`src/rtl/factor_sequencer_if.sv`:
```
// Handshake and display bundle between the operand source and the factor sequencer.
// The master drives the operand and start request. The slave reports status and the displayed factor.
interface factor_sequencer_if;
    logic [7:0] number_in;
    logic       start;
    logic       busy;
    logic       done;
    logic       is_prime;
    logic [3:0] factor_count;
    logic [7:0] disp_factor;
    logic [2:0] disp_index;
    logic       disp_strobe;
    logic [7:0] dwell_lsb;

    modport master (
        output number_in, start,
        input  busy, done, is_prime, factor_count,
        input  disp_factor, disp_index, disp_strobe, dwell_lsb
    );

    modport slave (
        input  number_in, start,
        output busy, done, is_prime, factor_count,
        output disp_factor, disp_index, disp_strobe, dwell_lsb
    );
endinterface

```
`src/rtl/factor_sequencer.sv`:
```
// Prime factorizer sequencer: trial division by repeated subtraction, then cycles the buffered
// factors onto the display path with a MAX_COUNT-cycle dwell per factor.
module factor_sequencer #(
    parameter int MAX_COUNT = 10_000_000
) (
    input  logic                 clk_i,
    input  logic                 rst_i,
    factor_sequencer_if.slave    bus
);

    typedef enum logic [2:0] {
        IDLE,
        LOAD,
        DIVIDE,
        CHECK,
        DISPLAY
    } state_t;

    localparam logic [31:0] DWELL_LAST = 32'(MAX_COUNT - 1);

    state_t      state_q, state_d;
    logic [7:0]  residue_q, residue_d;
    logic [7:0]  divisor_q, divisor_d;
    logic [7:0]  rem_q, rem_d;
    logic [7:0]  quot_q, quot_d;
    logic [3:0]  count_q, count_d;
    logic [7:0]  slot_q [8];
    logic [7:0]  slot_d [8];
    logic [31:0] dwell_q, dwell_d;
    logic [2:0]  dispIndex_q, dispIndex_d;
    logic        strobe;
    logic [15:0] nextSquare;
    logic [15:0] divisorWide;

    // State register; reset clears everything including the factor buffer.
    always_ff @(posedge clk_i) begin
        if (rst_i) begin
            state_q     <= IDLE;
            residue_q   <= '0;
            divisor_q   <= '0;
            rem_q       <= '0;
            quot_q      <= '0;
            count_q     <= '0;
            dwell_q     <= '0;
            dispIndex_q <= '0;
            for (int i = 0; i < 8; i++) begin
                slot_q[i] <= '0;
            end
        end else begin
            state_q     <= state_d;
            residue_q   <= residue_d;
            divisor_q   <= divisor_d;
            rem_q       <= rem_d;
            quot_q      <= quot_d;
            count_q     <= count_d;
            dwell_q     <= dwell_d;
            dispIndex_q <= dispIndex_d;
            for (int i = 0; i < 8; i++) begin
                slot_q[i] <= slot_d[i];
            end
        end
    end

    // The square test decides whether the remaining residue must itself be prime.
    always_comb begin
        divisorWide = {8'd0, divisor_q} + 16'd1;
        nextSquare  = divisorWide * divisorWide;
    end

    // Next-state logic. Dwell and display index stay at zero outside DISPLAY.
    always_comb begin
        state_d     = state_q;
        residue_d   = residue_q;
        divisor_d   = divisor_q;
        rem_d       = rem_q;
        quot_d      = quot_q;
        count_d     = count_q;
        dwell_d     = '0;
        dispIndex_d = '0;
        strobe      = 1'b0;
        for (int i = 0; i < 8; i++) begin
            slot_d[i] = slot_q[i];
        end

        case (state_q)
            IDLE: begin
                if (bus.start) begin
                    residue_d = bus.number_in;
                    count_d   = '0;
                    state_d   = LOAD;
                end
            end

            LOAD: begin
                if (residue_q < 8'd2) begin
                    slot_d[0] = residue_q;
                    count_d   = 4'd1;
                    state_d   = DISPLAY;
                end else begin
                    divisor_d = 8'd2;
                    rem_d     = residue_q;
                    quot_d    = '0;
                    state_d   = DIVIDE;
                end
            end

            DIVIDE: begin
                if (rem_q >= divisor_q) begin
                    rem_d  = rem_q - divisor_q;
                    quot_d = quot_q + 8'd1;
                end else begin
                    state_d = CHECK;
                end
            end

            CHECK: begin
                if (rem_q == 8'd0) begin
                    slot_d[count_q[2:0]] = divisor_q;
                    count_d              = count_q + 4'd1;
                    residue_d            = quot_q;
                    if (quot_q == 8'd1) begin
                        state_d = DISPLAY;
                    end else begin
                        rem_d   = quot_q;
                        quot_d  = '0;
                        state_d = DIVIDE;
                    end
                end else if (nextSquare > {8'd0, residue_q}) begin
                    slot_d[count_q[2:0]] = residue_q;
                    count_d              = count_q + 4'd1;
                    state_d              = DISPLAY;
                end else begin
                    divisor_d = divisor_q + 8'd1;
                    rem_d     = residue_q;
                    quot_d    = '0;
                    state_d   = DIVIDE;
                end
            end

            DISPLAY: begin
                if (bus.start) begin
                    residue_d = bus.number_in;
                    count_d   = '0;
                    state_d   = LOAD;
                end else if (dwell_q == DWELL_LAST) begin
                    strobe      = 1'b1;
                    dispIndex_d = ({1'b0, dispIndex_q} == count_q - 4'd1) ? 3'd0 : dispIndex_q + 3'd1;
                end else begin
                    dwell_d     = dwell_q + 32'd1;
                    dispIndex_d = dispIndex_q;
                end
            end

            default: begin
                state_d = IDLE;
            end
        endcase
    end

    assign bus.busy         = (state_q == LOAD) || (state_q == DIVIDE) || (state_q == CHECK);
    assign bus.done         = (state_q == DISPLAY);
    assign bus.is_prime     = (state_q == DISPLAY) && (count_q == 4'd1) && (slot_q[0] >= 8'd2);
    assign bus.factor_count = count_q;
    assign bus.disp_factor  = slot_q[dispIndex_q];
    assign bus.disp_index   = dispIndex_q;
    assign bus.disp_strobe  = strobe;
    assign bus.dwell_lsb    = dwell_q[7:0];

endmodule
```
`src/flat_wrapper.sv`:
```
// flat-port wrapper written by rule: the top's interface ports become plain ports
module factor_sequencer_flat 
#(
    parameter int MAX_COUNT = 10_000_000
)
  (clk_i, rst_i, bus_number_in, bus_start, bus_busy, bus_done, bus_is_prime, bus_factor_count, bus_disp_factor, bus_disp_index, bus_disp_strobe, bus_dwell_lsb);
  factor_sequencer_if bus_i ();
  input  logic clk_i;
  input  logic rst_i;
  input wire logic [$bits(bus_i.number_in)-1:0] bus_number_in;
  input wire logic [$bits(bus_i.start)-1:0] bus_start;
  output wire logic [$bits(bus_i.busy)-1:0] bus_busy;
  output wire logic [$bits(bus_i.done)-1:0] bus_done;
  output wire logic [$bits(bus_i.is_prime)-1:0] bus_is_prime;
  output wire logic [$bits(bus_i.factor_count)-1:0] bus_factor_count;
  output wire logic [$bits(bus_i.disp_factor)-1:0] bus_disp_factor;
  output wire logic [$bits(bus_i.disp_index)-1:0] bus_disp_index;
  output wire logic [$bits(bus_i.disp_strobe)-1:0] bus_disp_strobe;
  output wire logic [$bits(bus_i.dwell_lsb)-1:0] bus_dwell_lsb;
  assign bus_i.number_in = bus_number_in;
  assign bus_i.start = bus_start;
  assign bus_busy = bus_i.busy;
  assign bus_done = bus_i.done;
  assign bus_is_prime = bus_i.is_prime;
  assign bus_factor_count = bus_i.factor_count;
  assign bus_disp_factor = bus_i.disp_factor;
  assign bus_disp_index = bus_i.disp_index;
  assign bus_disp_strobe = bus_i.disp_strobe;
  assign bus_dwell_lsb = bus_i.dwell_lsb;
  factor_sequencer #(.MAX_COUNT(MAX_COUNT)) u_core (.clk_i(clk_i), .rst_i(rst_i), .bus(bus_i));
endmodule
```
`config.mk`:
```
export PLATFORM = ihp-sg13g2
export DESIGN_NAME = factor_sequencer_flat
export DESIGN_NICKNAME = d
export VERILOG_FILES = /design/src/rtl/factor_sequencer_if.sv /design/src/rtl/factor_sequencer.sv /design/src/flat_wrapper.sv
export SDC_FILE = /design/constraint.sdc
export NUM_CORES = 1
export LEC_CHECK = 0
export BUFFER_PORTS_ARGS = -buffer_cell sg13g2_buf_2
export CORE_ASPECT_RATIO = 0.5
export CORE_MARGIN = 24
export CORE_UTILIZATION = 55
export DETAILED_ROUTE_END_ITERATION = 16
export PLACE_DENSITY = 0.73
export SLEW_MARGIN = 25
export SYNTH_ARGS = -nofsm -noshare
export SYNTH_HDL_FRONTEND = slang
export SYNTH_SLANG_ARGS = --single-unit
```
`constraint.sdc`:
```
create_clock -name clk_i -period 6.25 [get_ports clk_i]
set_clock_uncertainty 0.1 [all_clocks]
set_input_delay 1.25 -clock clk_i [delete_from_list [all_inputs] [get_ports clk_i]]
set_output_delay 1.25 -clock clk_i [all_outputs]
set_load 0.005 [all_outputs]
```
==> flow_summary_export.csv, run 1 <==
group,metric,value,unit
run_status,outcome,"finished with violations",
run_status,violations,"fanout limit",
yosys,netlist_area,18400,µm²
timing,drv_fanout,1,
route,drtIter0Drc,697,
global_route,gr-total-overflow,0,
worst_setup_path,critical_path_arrival,4.20,ns
worst_setup_path,crit_family,"compound AO/OA/AOI/OAI gates",
global_route,grt_pass1_vias,9350,
clock_network,cts_resized,0,
timing,fin_hold_ws,0.208,ns
floorplan,taps,0,
pwr,p_per_area,120,nW/µm²
timing,slew_headroom,76.9,%
route,wl_per_cell,24.4,µm
timing,tns,0,ns
timing,min_period_over_period,64.7,%
cells_and_area,area_delta_synth_final,13.3,%
pwr,p_leak,819,nW
global_route,grt_pass1_wl,59600,µm
route,firstDrtPassIters,5,
cells_and_area,final-seq-area,6910,µm²
place,gp_congestion,0.477,
worst_setup_path,cp_slowest_cell,"a221oi_1",
clock_network,clk_latency,0.37,ns
yosys,ys_ff_latch,141,
timing,finalHoldViolCount,0,
yosys,seq_area_frac_synth,37.6,%
clock_network,hold_buffers,0,
timing,finalSetupViolations,0,
timing,max_freq,0.247,GHz
clock_network,cts_tree,"done",
min_path,hold_path_class,"reg -> reg",
floorplan,fp.coreArea,32200,µm²
place,dp_hpwl,27900,µm
yosys,synthFlopType,"dfrbpq_1",
route,drc_errors,0,
worst_setup_path,path_cells,"buf_1 > buf_1 > buf_1 > buf_1 > o21ai_1 > a22oi_1 > nand2b_1 > o21ai_1 > nand3_1 > a221oi_1 > nor4_2 > or4_1 > a221oi_1 > nand4_1 > a221oi_1 > buf_1 > o21ai_1 > a21o_1",
yosys,avgSynthCellArea,14.2,µm²
floorplan,dieHeight,177,µm
cells_and_area,finalNetCount,1500,
floorplan,ios,38,
floorplan,initial_core_util,57.1,%
clock_network,cts_buffers,49,
cells_and_area,fill_cells,1639,
timing,worst_pin_slew,0.578,ns
worst_setup_path,required,6.41,ns
clock_network,postCtsSetupRepairBufs,0,
global_route,grt_max_degree,17,
route,wl,36700,µm
route,routed-via-count,9451,
worst_setup_path,critPathKind,"reg -> reg",
global_route,grt_util_all_layers,9.02,%
yosys,ys_warn_count,1,
clock_network,path_clk_slew,0.03,ns
worst_setup_path,cpPeakStageDelay,0.56,ns
place,port-buffer-count,37,
cells_and_area,fin_util,64.7,%
clock_network,cts.htree.levels,5,
floorplan,dieWidth,307,µm
timing,drv_slew,0,
worst_setup_path,critical_path_buf_inv_count,5,
floorplan,rows,33,
pwr,peakVddDrop,2.59,mV
worst_setup_path,worstSetupEndpointType,"register",
run,drv_cap,0,
cells_and_area,drive_above_1_share,6.47,%
clock_network,cts_sinks,141,
timing,rsz0062_at_grt,"no",
clock_network,ctsRootBufferMaster,"buf_8",
route,viasPerCell,6.30,
yosys,syn_inst,1295,
worst_setup_path,crit_path_max_fanout,8,
route,antenna_left,0,
yosys,synth_cell_types,36,
floorplan,die_area,54400,µm²
cells_and_area,diodes,0,
global_route,antenna_found_initial,0,
worst_setup_path,crit_path_frequent_cell,"buf_1",
worst_setup_path,start_kind,"register",
timing,period_needed,4.05,ns
cells_and_area,multi_input_area,10000,µm²
clock_network,cts_buffer_depth,3,
## stage by stage
step	total power [mW]	area, µm²	setup slack [ns]	cells
final	2.51	20800	2.20	1500
after global routing	2.59	20800	1.85	1500
after CTS	2.52	20800	2.22	1500
after detailed placement	1.41	19300	2.26	1438
after global placement	1.41	19300	2.49	1438
after floorplan	1.38	19400	3.38	1435
## area by class of cell
class | instances | share of cell area (%)
clock inverter | 13 | 0.340
tie | 141 | 4.91
sequential | 141 | 33.2
timing repair buffer | 144 | 5.34
clock buffer | 49 | 7.22
multi-input combinational | 974 | 48.0
inverter | 38 | 1.00
## cells by family after synthesis
| kind of cell | synth area share [%] |
|---|---|
| compound gates | 13.2 |
| other cells | 0.0395 |
| flops | 37.6 |
| buf+inv | 8.01 |
| xor+xnor | 5.92 |
| simple gates | 29.5 |
| mux | 5.78 |
## report_power, final
part           switching [mW]  total (mW)  internal [mW]
clock                   0.338        1.10          0.764
sequential             0.0148        1.26           1.24
combinational          0.0956       0.149         0.0534
total                   0.448        2.51           2.06
## per-layer routing
layer   track usage [%]  routed length, µm  up-vias
Metal1                -                  -     4805
Metal2             22.0              18400     4298
Metal3             14.6              16500      340
Metal4            0.240               1720        8
Metal5                0                 82        -
## worst min-delay path, stage by stage, from the launching register on
cell	delay [ns]
dfrbpq_1	0.18
nor2b_1	0.06
nor3_1	0.04
## registers in the layout, indices dropped and copies added, names as in the netlist, named ones only
name                     flops
u_core.dwell_q              32
u_core.slot_q               64
u_core.residue_q             8
u_core.bus.factor_count      4
u_core.state_q               3
u_core.divisor_q             8
u_core.bus.disp_index        3
u_core.rem_q                 8
u_core.quot_q                8
## Yosys cell counts (32+ instances only)
cell | n | share of area (%)
nand3_1 | 37 | 1.8
nor2_1 | 172 | 6.8
nand2b_1 | 36 | 1.8
xnor2_1 | 53 | 4.2
inv_1 | 37 | 1.1
a21oi_1 | 55 | 2.7
buf_1 | 95 | 3.7
o21ai_1 | 93 | 4.6
nor2b_1 | 72 | 3.6
dfrbpq_1 | 141 | 38
nand2_1 | 101 | 4.0
buf_2 | 32 | 1.6
nor3_1 | 92 | 4.5
## worst paths after layout
| check | slack, ns | cells after the start | endpoint | from |
|---|---|---|---|---|
| max reg2reg | 2.20 | 18 | u_core.quot_q[7] | u_core.divisor_q[7] |
| max | 2.20 | 18 | u_core.quot_q[7] | u_core.divisor_q[7] |
| min | 0.21 | 2 | u_core.slot_q[4][0] | u_core.slot_q[4][0] |
| min reg2reg | 0.21 | 2 | u_core.slot_q[4][0] | u_core.slot_q[4][0] |
## placed cells by master, fill, tap and decap left out, types with 17 or more instances in the layout
master	n
nor4_1	19
dfrbpq_1	141
buf_1	107
tiehi	141
nand4_1	17
nand3_1	37
xnor2_1	53
a21oi_1	55
xor2_1	22
nand2b_1	36
a22oi_1	28
nor3_1	92
nand2_1	101
nor2_1	172
a221oi_1	31
o21ai_1	93
buf_8	33
nor2b_1	72
and2_1	22
a21o_1	26
mux2_1	25
buf_2	37
inv_1	50
No activity file was read; power rests on OpenSTA's default activity.
==> run 2: changes to the inputs <==
==> constraint.sdc (replaced) <==
create_clock -name clk_i -period 4.2 [get_ports clk_i]
set_clock_uncertainty 0.1 [all_clocks]
set_input_delay 0.84 -clock clk_i [delete_from_list [all_inputs] [get_ports clk_i]]
set_output_delay 0.84 -clock clk_i [all_outputs]
set_load 0.005 [all_outputs]
==> run 2 against run 1 <==
The run still ends with fanout limit unresolved. Core utilization is 0.16 points higher. Die area stayed put. Count of clock-buffer cells in the layout stayed put. Wire length is 3.4% higher. Fmax is 4.5% higher. Hold slack better by 0.0010 ns. Clock power is 49% higher. Critical path type unchanged. Highest routed layer unchanged.
==> flow_summary_export.csv, run 2 (synthesized netlist as in run 1, its figures left out) <==
group,metric,value,unit
run_status,outcome,"finished with violations",
run_status,violations,"fanout limit",
worst_setup_path,critical_path_arrival,3.98,ns
place,dp_hpwl,29100,µm
pwr,combinationalPowerShare,6.0,%
cells_and_area,drive_above_1_share,6.71,%
worst_setup_path,rr_worst_depth,17,
worst_setup_path,crit_path_max_fanout,8,
timing,drv_slew,0,
clock_network,postCtsSetupRepairBufs,0,
clock_network,hold_buffers,0,
cells_and_area,fin_util,64.8,%
min_path,min_to,"u_core.slot_q[2][6]",
clock_network,cts_resized,0,
cells_and_area,reg.largest.list,"u_core.slot_q: 64 flops, u_core.dwell_q: 32 flops",
timing,fin_hold_ws,0.209,ns
global_route,grt_util_all_layers,9.26,%
place,port-buffer-count,37,
cells_and_area,diodes,0,
floorplan,fp.coreArea,32200,µm²
clock_network,path_clk_slew,0.03,ns
clock_network,cts_buffer_depth,3,
cells_and_area,layout_common_cells,"nor2_1 (172), dfrbpq_1 (141), tiehi (141)",
worst_setup_path,path_cells,"buf_2 > buf_1 > and2_1 > xnor2_1 > a21oi_1 > a221oi_1 > o21ai_1 > a221oi_1 > nor3_1 > or4_1 > a221oi_1 > nand4_1 > buf_1 > o21ai_1 > buf_1 > o21ai_1 > a221oi_1",
route,wl,37900,µm
timing,slew_headroom,75.7,%
pwr,peakVddDrop,8.94,mV
min_path,hp-start,"u_core.slot_q[2][6]",
route,wl_per_cell,25.2,µm
cells_and_area,final_common_cell,"nor2_1",
timing,min_period_over_period,92.2,%
pwr,total_power,3.74,mW
cells_and_area,top_register,"u_core.slot_q",
worst_setup_path,cp_slowest_cell,"a221oi_1",
floorplan,taps,0,
timing,rsz0062_at_grt,"no",
worst_setup_path,cpPeakStageDelay,0.41,ns
worst_setup_path,crit_path_frequent_cell,"a221oi_1",
clock_network,ctsRootBufferMaster,"buf_8",
pwr,swShare,18.0,%
cells_and_area,largest_register_ffs,64,
clock_network,clk_latency,0.37,ns
place,dp_cells,1444,
cells_and_area,area_delta_synth_final,13.5,%
worst_setup_path,required,4.31,ns
route,drc_errors,0,
worst_setup_path,worstSetupEndpointType,"register",
pwr,internal_power,3.07,mW
pwr,p_leak,812,nW
clock_network,cts_tree,"done",
worst_setup_path,critPathKind,"reg -> reg",
timing,worst_pin_slew,0.610,ns
place,placed_cell_area,19300,µm²
global_route,grt_pass1_wl,60800,µm
global_route,gr-total-overflow,0,
route,antenna_left,0,
timing,drv_fanout,1,
global_route,grt_pass1_vias,9348,
worst_setup_path,start_kind,"register",
cells_and_area,fin_cells,1506,
worst_setup_path,reg2reg_from,"u_core.divisor_q[1]",
worst_setup_path,r2r_setup_slack,0.33,ns
worst_setup_path,reg2reg_to,"u_core.divisor_q[1]",
timing,max_freq,0.258,GHz
place,pre_cts_ws,0.474,ns
route,viasPerCell,6.30,
floorplan,rows,33,
floorplan,dieHeight,177,µm
pwr,netSwitchingPower,0.672,mW
route,drtIter0Drc,712,
pwr,p_per_area,179,nW/µm²
route,firstDrtPassIters,5,
route,routed-via-count,9486,
timing,finalSetupViolations,0,
pwr,sequentialPowerShare,50.0,%
floorplan,dieWidth,307,µm
timing,period_needed,3.87,ns
timing,finalHoldViolCount,0,
floorplan,die_area,54400,µm²
cells_and_area,design_area,20900,µm²
timing,tns,0,ns
global_route,antenna_found_initial,0,
cells_and_area,finalNetCount,1506,
place,gp_congestion,0.502,
clock_network,cts_sinks,141,
run,drv_cap,0,
timing,fin_ws,0.327,ns
floorplan,ios,38,
clock_network,cts_buffers,49,
floorplan,initial_core_util,57.1,%
min_path,min_path_cells,2,
global_route,grt_max_degree,17,
min_path,hold_path_class,"reg -> reg",
clock_network,cts.htree.levels,5,
pwr,power.share.clock,44.0,%
[run 2: worst max-delay path, delay by kind of cell, from the launching register on]
kind	cells	cell delay, ns
buffers and inverters	4	0.77
XOR/XNOR	1	0.11
AND/OR/NAND/NOR	4	0.80
flip-flops	1	0.22
AO/OA/AOI/OAI	8	1.73
[run 2: worst max path at each step]
stage                                   start                   to  slack, ns  depth (start not counted)
after floorplan           u_core.divisor_q[1]      u_core.rem_q[1]       1.45                         17
after global placement    u_core.divisor_q[1]      u_core.rem_q[4]       0.54                         17
after detailed placement  u_core.divisor_q[2]  u_core.slot_q[3][6]       0.47                         16
after CTS                 u_core.divisor_q[1]      u_core.rem_q[2]       0.45                         17
after global routing      u_core.divisor_q[1]      u_core.rem_q[2]       0.07                         17
final                     u_core.divisor_q[1]  u_core.divisor_q[1]       0.33                         17
[run 2: final cells by class]
| type | count | area (µm²) |
|---|---|---|
| Sequential cell | 141 | 6910 |
| Clock inverter | 13 | 70.8 |
| Clock buffer | 49 | 1500 |
| Multi-Input combinational cell | 974 | 10000 |
| Inverter | 38 | 209 |
| Fill cell | 1656 | 11300 |
| Timing Repair Buffer | 150 | 1160 |
| Tie cell | 141 | 1020 |
[run 2: metal layers]
metal | track usage, % | routed length [µm]
Metal5 | 0.0631 | 264
Metal4 | 0.0880 | 1740
Metal3 | 15.0 | 16800
Metal2 | 22.7 | 19100
[run 2: power groups by stage]
| stage | registers (mW) | logic, mW | clock network [mW] |
|---|---|---|---|
| global route | 1.87 | 0.248 | 1.73 |
| global placement | 1.89 | 0.213 | 0 |
| floorplan | 1.87 | 0.187 | 0 |
| CTS | 1.87 | 0.219 | 1.65 |
| detailed placement | 1.89 | 0.217 | 0 |
| finish | 1.87 | 0.223 | 1.64 |
==> run 3: changes to the inputs <==
==> constraint.sdc (replaced) <==
create_clock -name clk_i -period 4.5 [get_ports clk_i]
set_clock_uncertainty 0.1 [all_clocks]
set_input_delay 0.9 -clock clk_i [delete_from_list [all_inputs] [get_ports clk_i]]
set_output_delay 0.9 -clock clk_i [all_outputs]
set_load 0.02 [all_outputs]
==> run 3 against run 2 <==
The flow still finishes with violations (fanout limit). Clock power shrank 7%. Non-clock buffer count shrank 8. Combinational power shrank 4%. Fmax shrank 3.1%. Sequential cell count is the same. Critical endpoint is now u_core.rem_q[3]. Largest power group unchanged.
==> flow_summary_export.csv, run 3 (synthesized netlist as in run 1, its figures left out) <==
group,metric,value,unit
worst_setup_path,reg2reg_to,"u_core.rem_q[3]",
cells_and_area,final_common_cell,"nor2_1",
pwr,sequentialPowerShare,50.1,%
min_path,hp-start,"u_core.slot_q[3][5]",
cells_and_area,drive_above_1_share,6.54,%
place,dp_hpwl,28700,µm
clock_network,cts_resized,0,
place,pre_cts_ws,0.635,ns
clock_network,clk_latency,0.37,ns
global_route,grt_pass1_vias,9299,
run,drv_cap,0,
timing,finalSetupViolations,0,
cells_and_area,reg.largest.list,"u_core.slot_q: 64 flops, u_core.dwell_q: 32 flops",
min_path,hold_path_class,"reg -> reg",
pwr,peakVddDrop,3.60,mV
worst_setup_path,crit_path_max_fanout,8,
clock_network,path_clk_slew,0.03,ns
timing,drv_fanout,1,
floorplan,taps,0,
clock_network,cts_buffers,49,
pwr,swShare,17.9,%
clock_network,cts.htree.levels,5,
cells_and_area,diodes,0,
pwr,power.share.clock,43.8,%
timing,tns,0,ns
timing,fin_hold_ws,0.204,ns
floorplan,initial_core_util,57.1,%
timing,min_period_over_period,88.9,%
route,wl,37400,µm
global_route,grt_util_all_layers,9.07,%
worst_setup_path,critPathCapture,"u_core.rem_q[3]",
place,gp_congestion,0.490,
pwr,netSwitchingPower,0.625,mW
cells_and_area,largest_register_ffs,64,
place,port-buffer-count,37,
floorplan,die_area,54400,µm²
route,drtIter0Drc,760,
floorplan,fp.coreArea,32200,µm²
route,viasPerCell,6.26,
route,drc_errors,0,
worst_setup_path,critical_path_arrival,4.13,ns
timing,slew_headroom,73.6,%
timing,finalHoldViolCount,0,
pwr,combinationalPowerShare,6.1,%
clock_network,ctsRootBufferMaster,"buf_8",
timing,worst_pin_slew,0.663,ns
pwr,p_per_area,168,nW/µm²
cells_and_area,layout_common_cells,"nor2_1 (172), dfrbpq_1 (141), tiehi (141)",
pwr,p_leak,819,nW
clock_network,cts_sinks,141,
cells_and_area,finalNetCount,1498,
timing,period_needed,4.00,ns
cells_and_area,area_delta_synth_final,13.2,%
pwr,total_power,3.49,mW
global_route,metal4_usage,0.0640,%
global_route,gr-total-overflow,0,
global_route,globalRoutemetal2Util,21.9,%
worst_setup_path,crit_start,"u_core.divisor_q[0]",
timing,drv_slew,0,
clock_network,cts_tree,"done",
worst_setup_path,reg2reg_from,"u_core.divisor_q[0]",
floorplan,dieHeight,177,µm
worst_setup_path,rr_worst_depth,17,
cells_and_area,top_register,"u_core.slot_q",
floorplan,rows,33,
cells_and_area,fin_util,64.6,%
route,wl_per_cell,25.0,µm
route,firstDrtPassIters,5,
run_status,outcome,"finished with violations",
global_route,grt_pass1_wl,59700,µm
worst_setup_path,r2r_setup_slack,0.50,ns
pwr,internal_power,2.86,mW
global_route,grt_use_metal3,15.0,%
global_route,antenna_found_initial,0,
timing,max_freq,0.250,GHz
worst_setup_path,start_kind,"register",
clock_network,postCtsSetupRepairBufs,0,
floorplan,dieWidth,307,µm
global_route,grt_most_used_layer,"Metal2",
worst_setup_path,worstSetupEndpointType,"register",
global_route,grt_max_degree,17,
worst_setup_path,required,4.63,ns
timing,fin_ws,0.501,ns
floorplan,ios,38,
clock_network,hold_buffers,0,
route,routed-via-count,9374,
timing,rsz0062_at_grt,"no",
run_status,violations,"fanout limit",
route,antenna_left,0,
clock_network,cts_buffer_depth,3,
worst_setup_path,critPathKind,"reg -> reg",
run 3: cell types whose count changed in the layout (fill, tap and decap cells not counted):
cell / change
buf_2: -3
buf_1: -5
run 3: worst min-delay path by stage:
stage	end	cells past startpoint
floorplan	u_core.slot_q[0][0]	2
global placement	u_core.slot_q[1][0]	2
detailed placement	u_core.slot_q[1][3]	2
CTS	u_core.slot_q[1][3]	2
global route	u_core.slot_q[5][0]	2
finish	u_core.slot_q[3][5]	2
run 3: per-stage QoR:
stage / cell area, µm² / cells
after detailed placement: 19200 / 1436
after global placement: 19200 / 1436
after CTS: 20800 / 1498
after floorplan: 19400 / 1435
after global routing: 20800 / 1498
final: 20800 / 1498
run 3: power by group through the flow:
stage	sequential (mW)	combinational [mW]	clock, mW
after global routing	1.75	0.236	1.61
after floorplan	1.75	0.179	0
after CTS	1.75	0.210	1.54
after detailed placement	1.76	0.208	0
after global placement	1.76	0.204	0
final	1.75	0.214	1.53
run 3: cell type report:
| cell class | count | area, µm² |
|---|---|---|
| Multi-Input combinational cell | 974 | 10000 |
| Fill cell | 1650 | 11400 |
| Clock buffer | 49 | 1500 |
| Tie cell | 141 | 1020 |
| Sequential cell | 141 | 6910 |
| Clock inverter | 13 | 70.8 |
| Timing Repair Buffer | 142 | 1100 |
| Inverter | 38 | 209 |
run 3: metal layers:
metal	routed length, µm	vias to the layer above	part of all wire, %
Metal1	-	4796	-
Metal2	18800	4263	50
Metal3	17000	311	45
Metal4	1560	4	4.2
Metal5	30	-	0.080
run 3: worst max-delay path, stage by stage, from the launching register on:
cell and delay (ns):
dfrbpq_1 0.24, buf_1 0.21, buf_1 0.20, and4_1 0.24
xnor2_1 0.30, and2_1 0.23, nor3_1 0.08, o21ai_1 0.15
a221oi_1 0.14, nor4_2 0.26, a22oi_1 0.10, a221oi_1 0.17
nand4_1 0.30, a221oi_1 0.54, buf_1 0.25, buf_1 0.16
nand2_1 0.09, a21oi_1 0.09
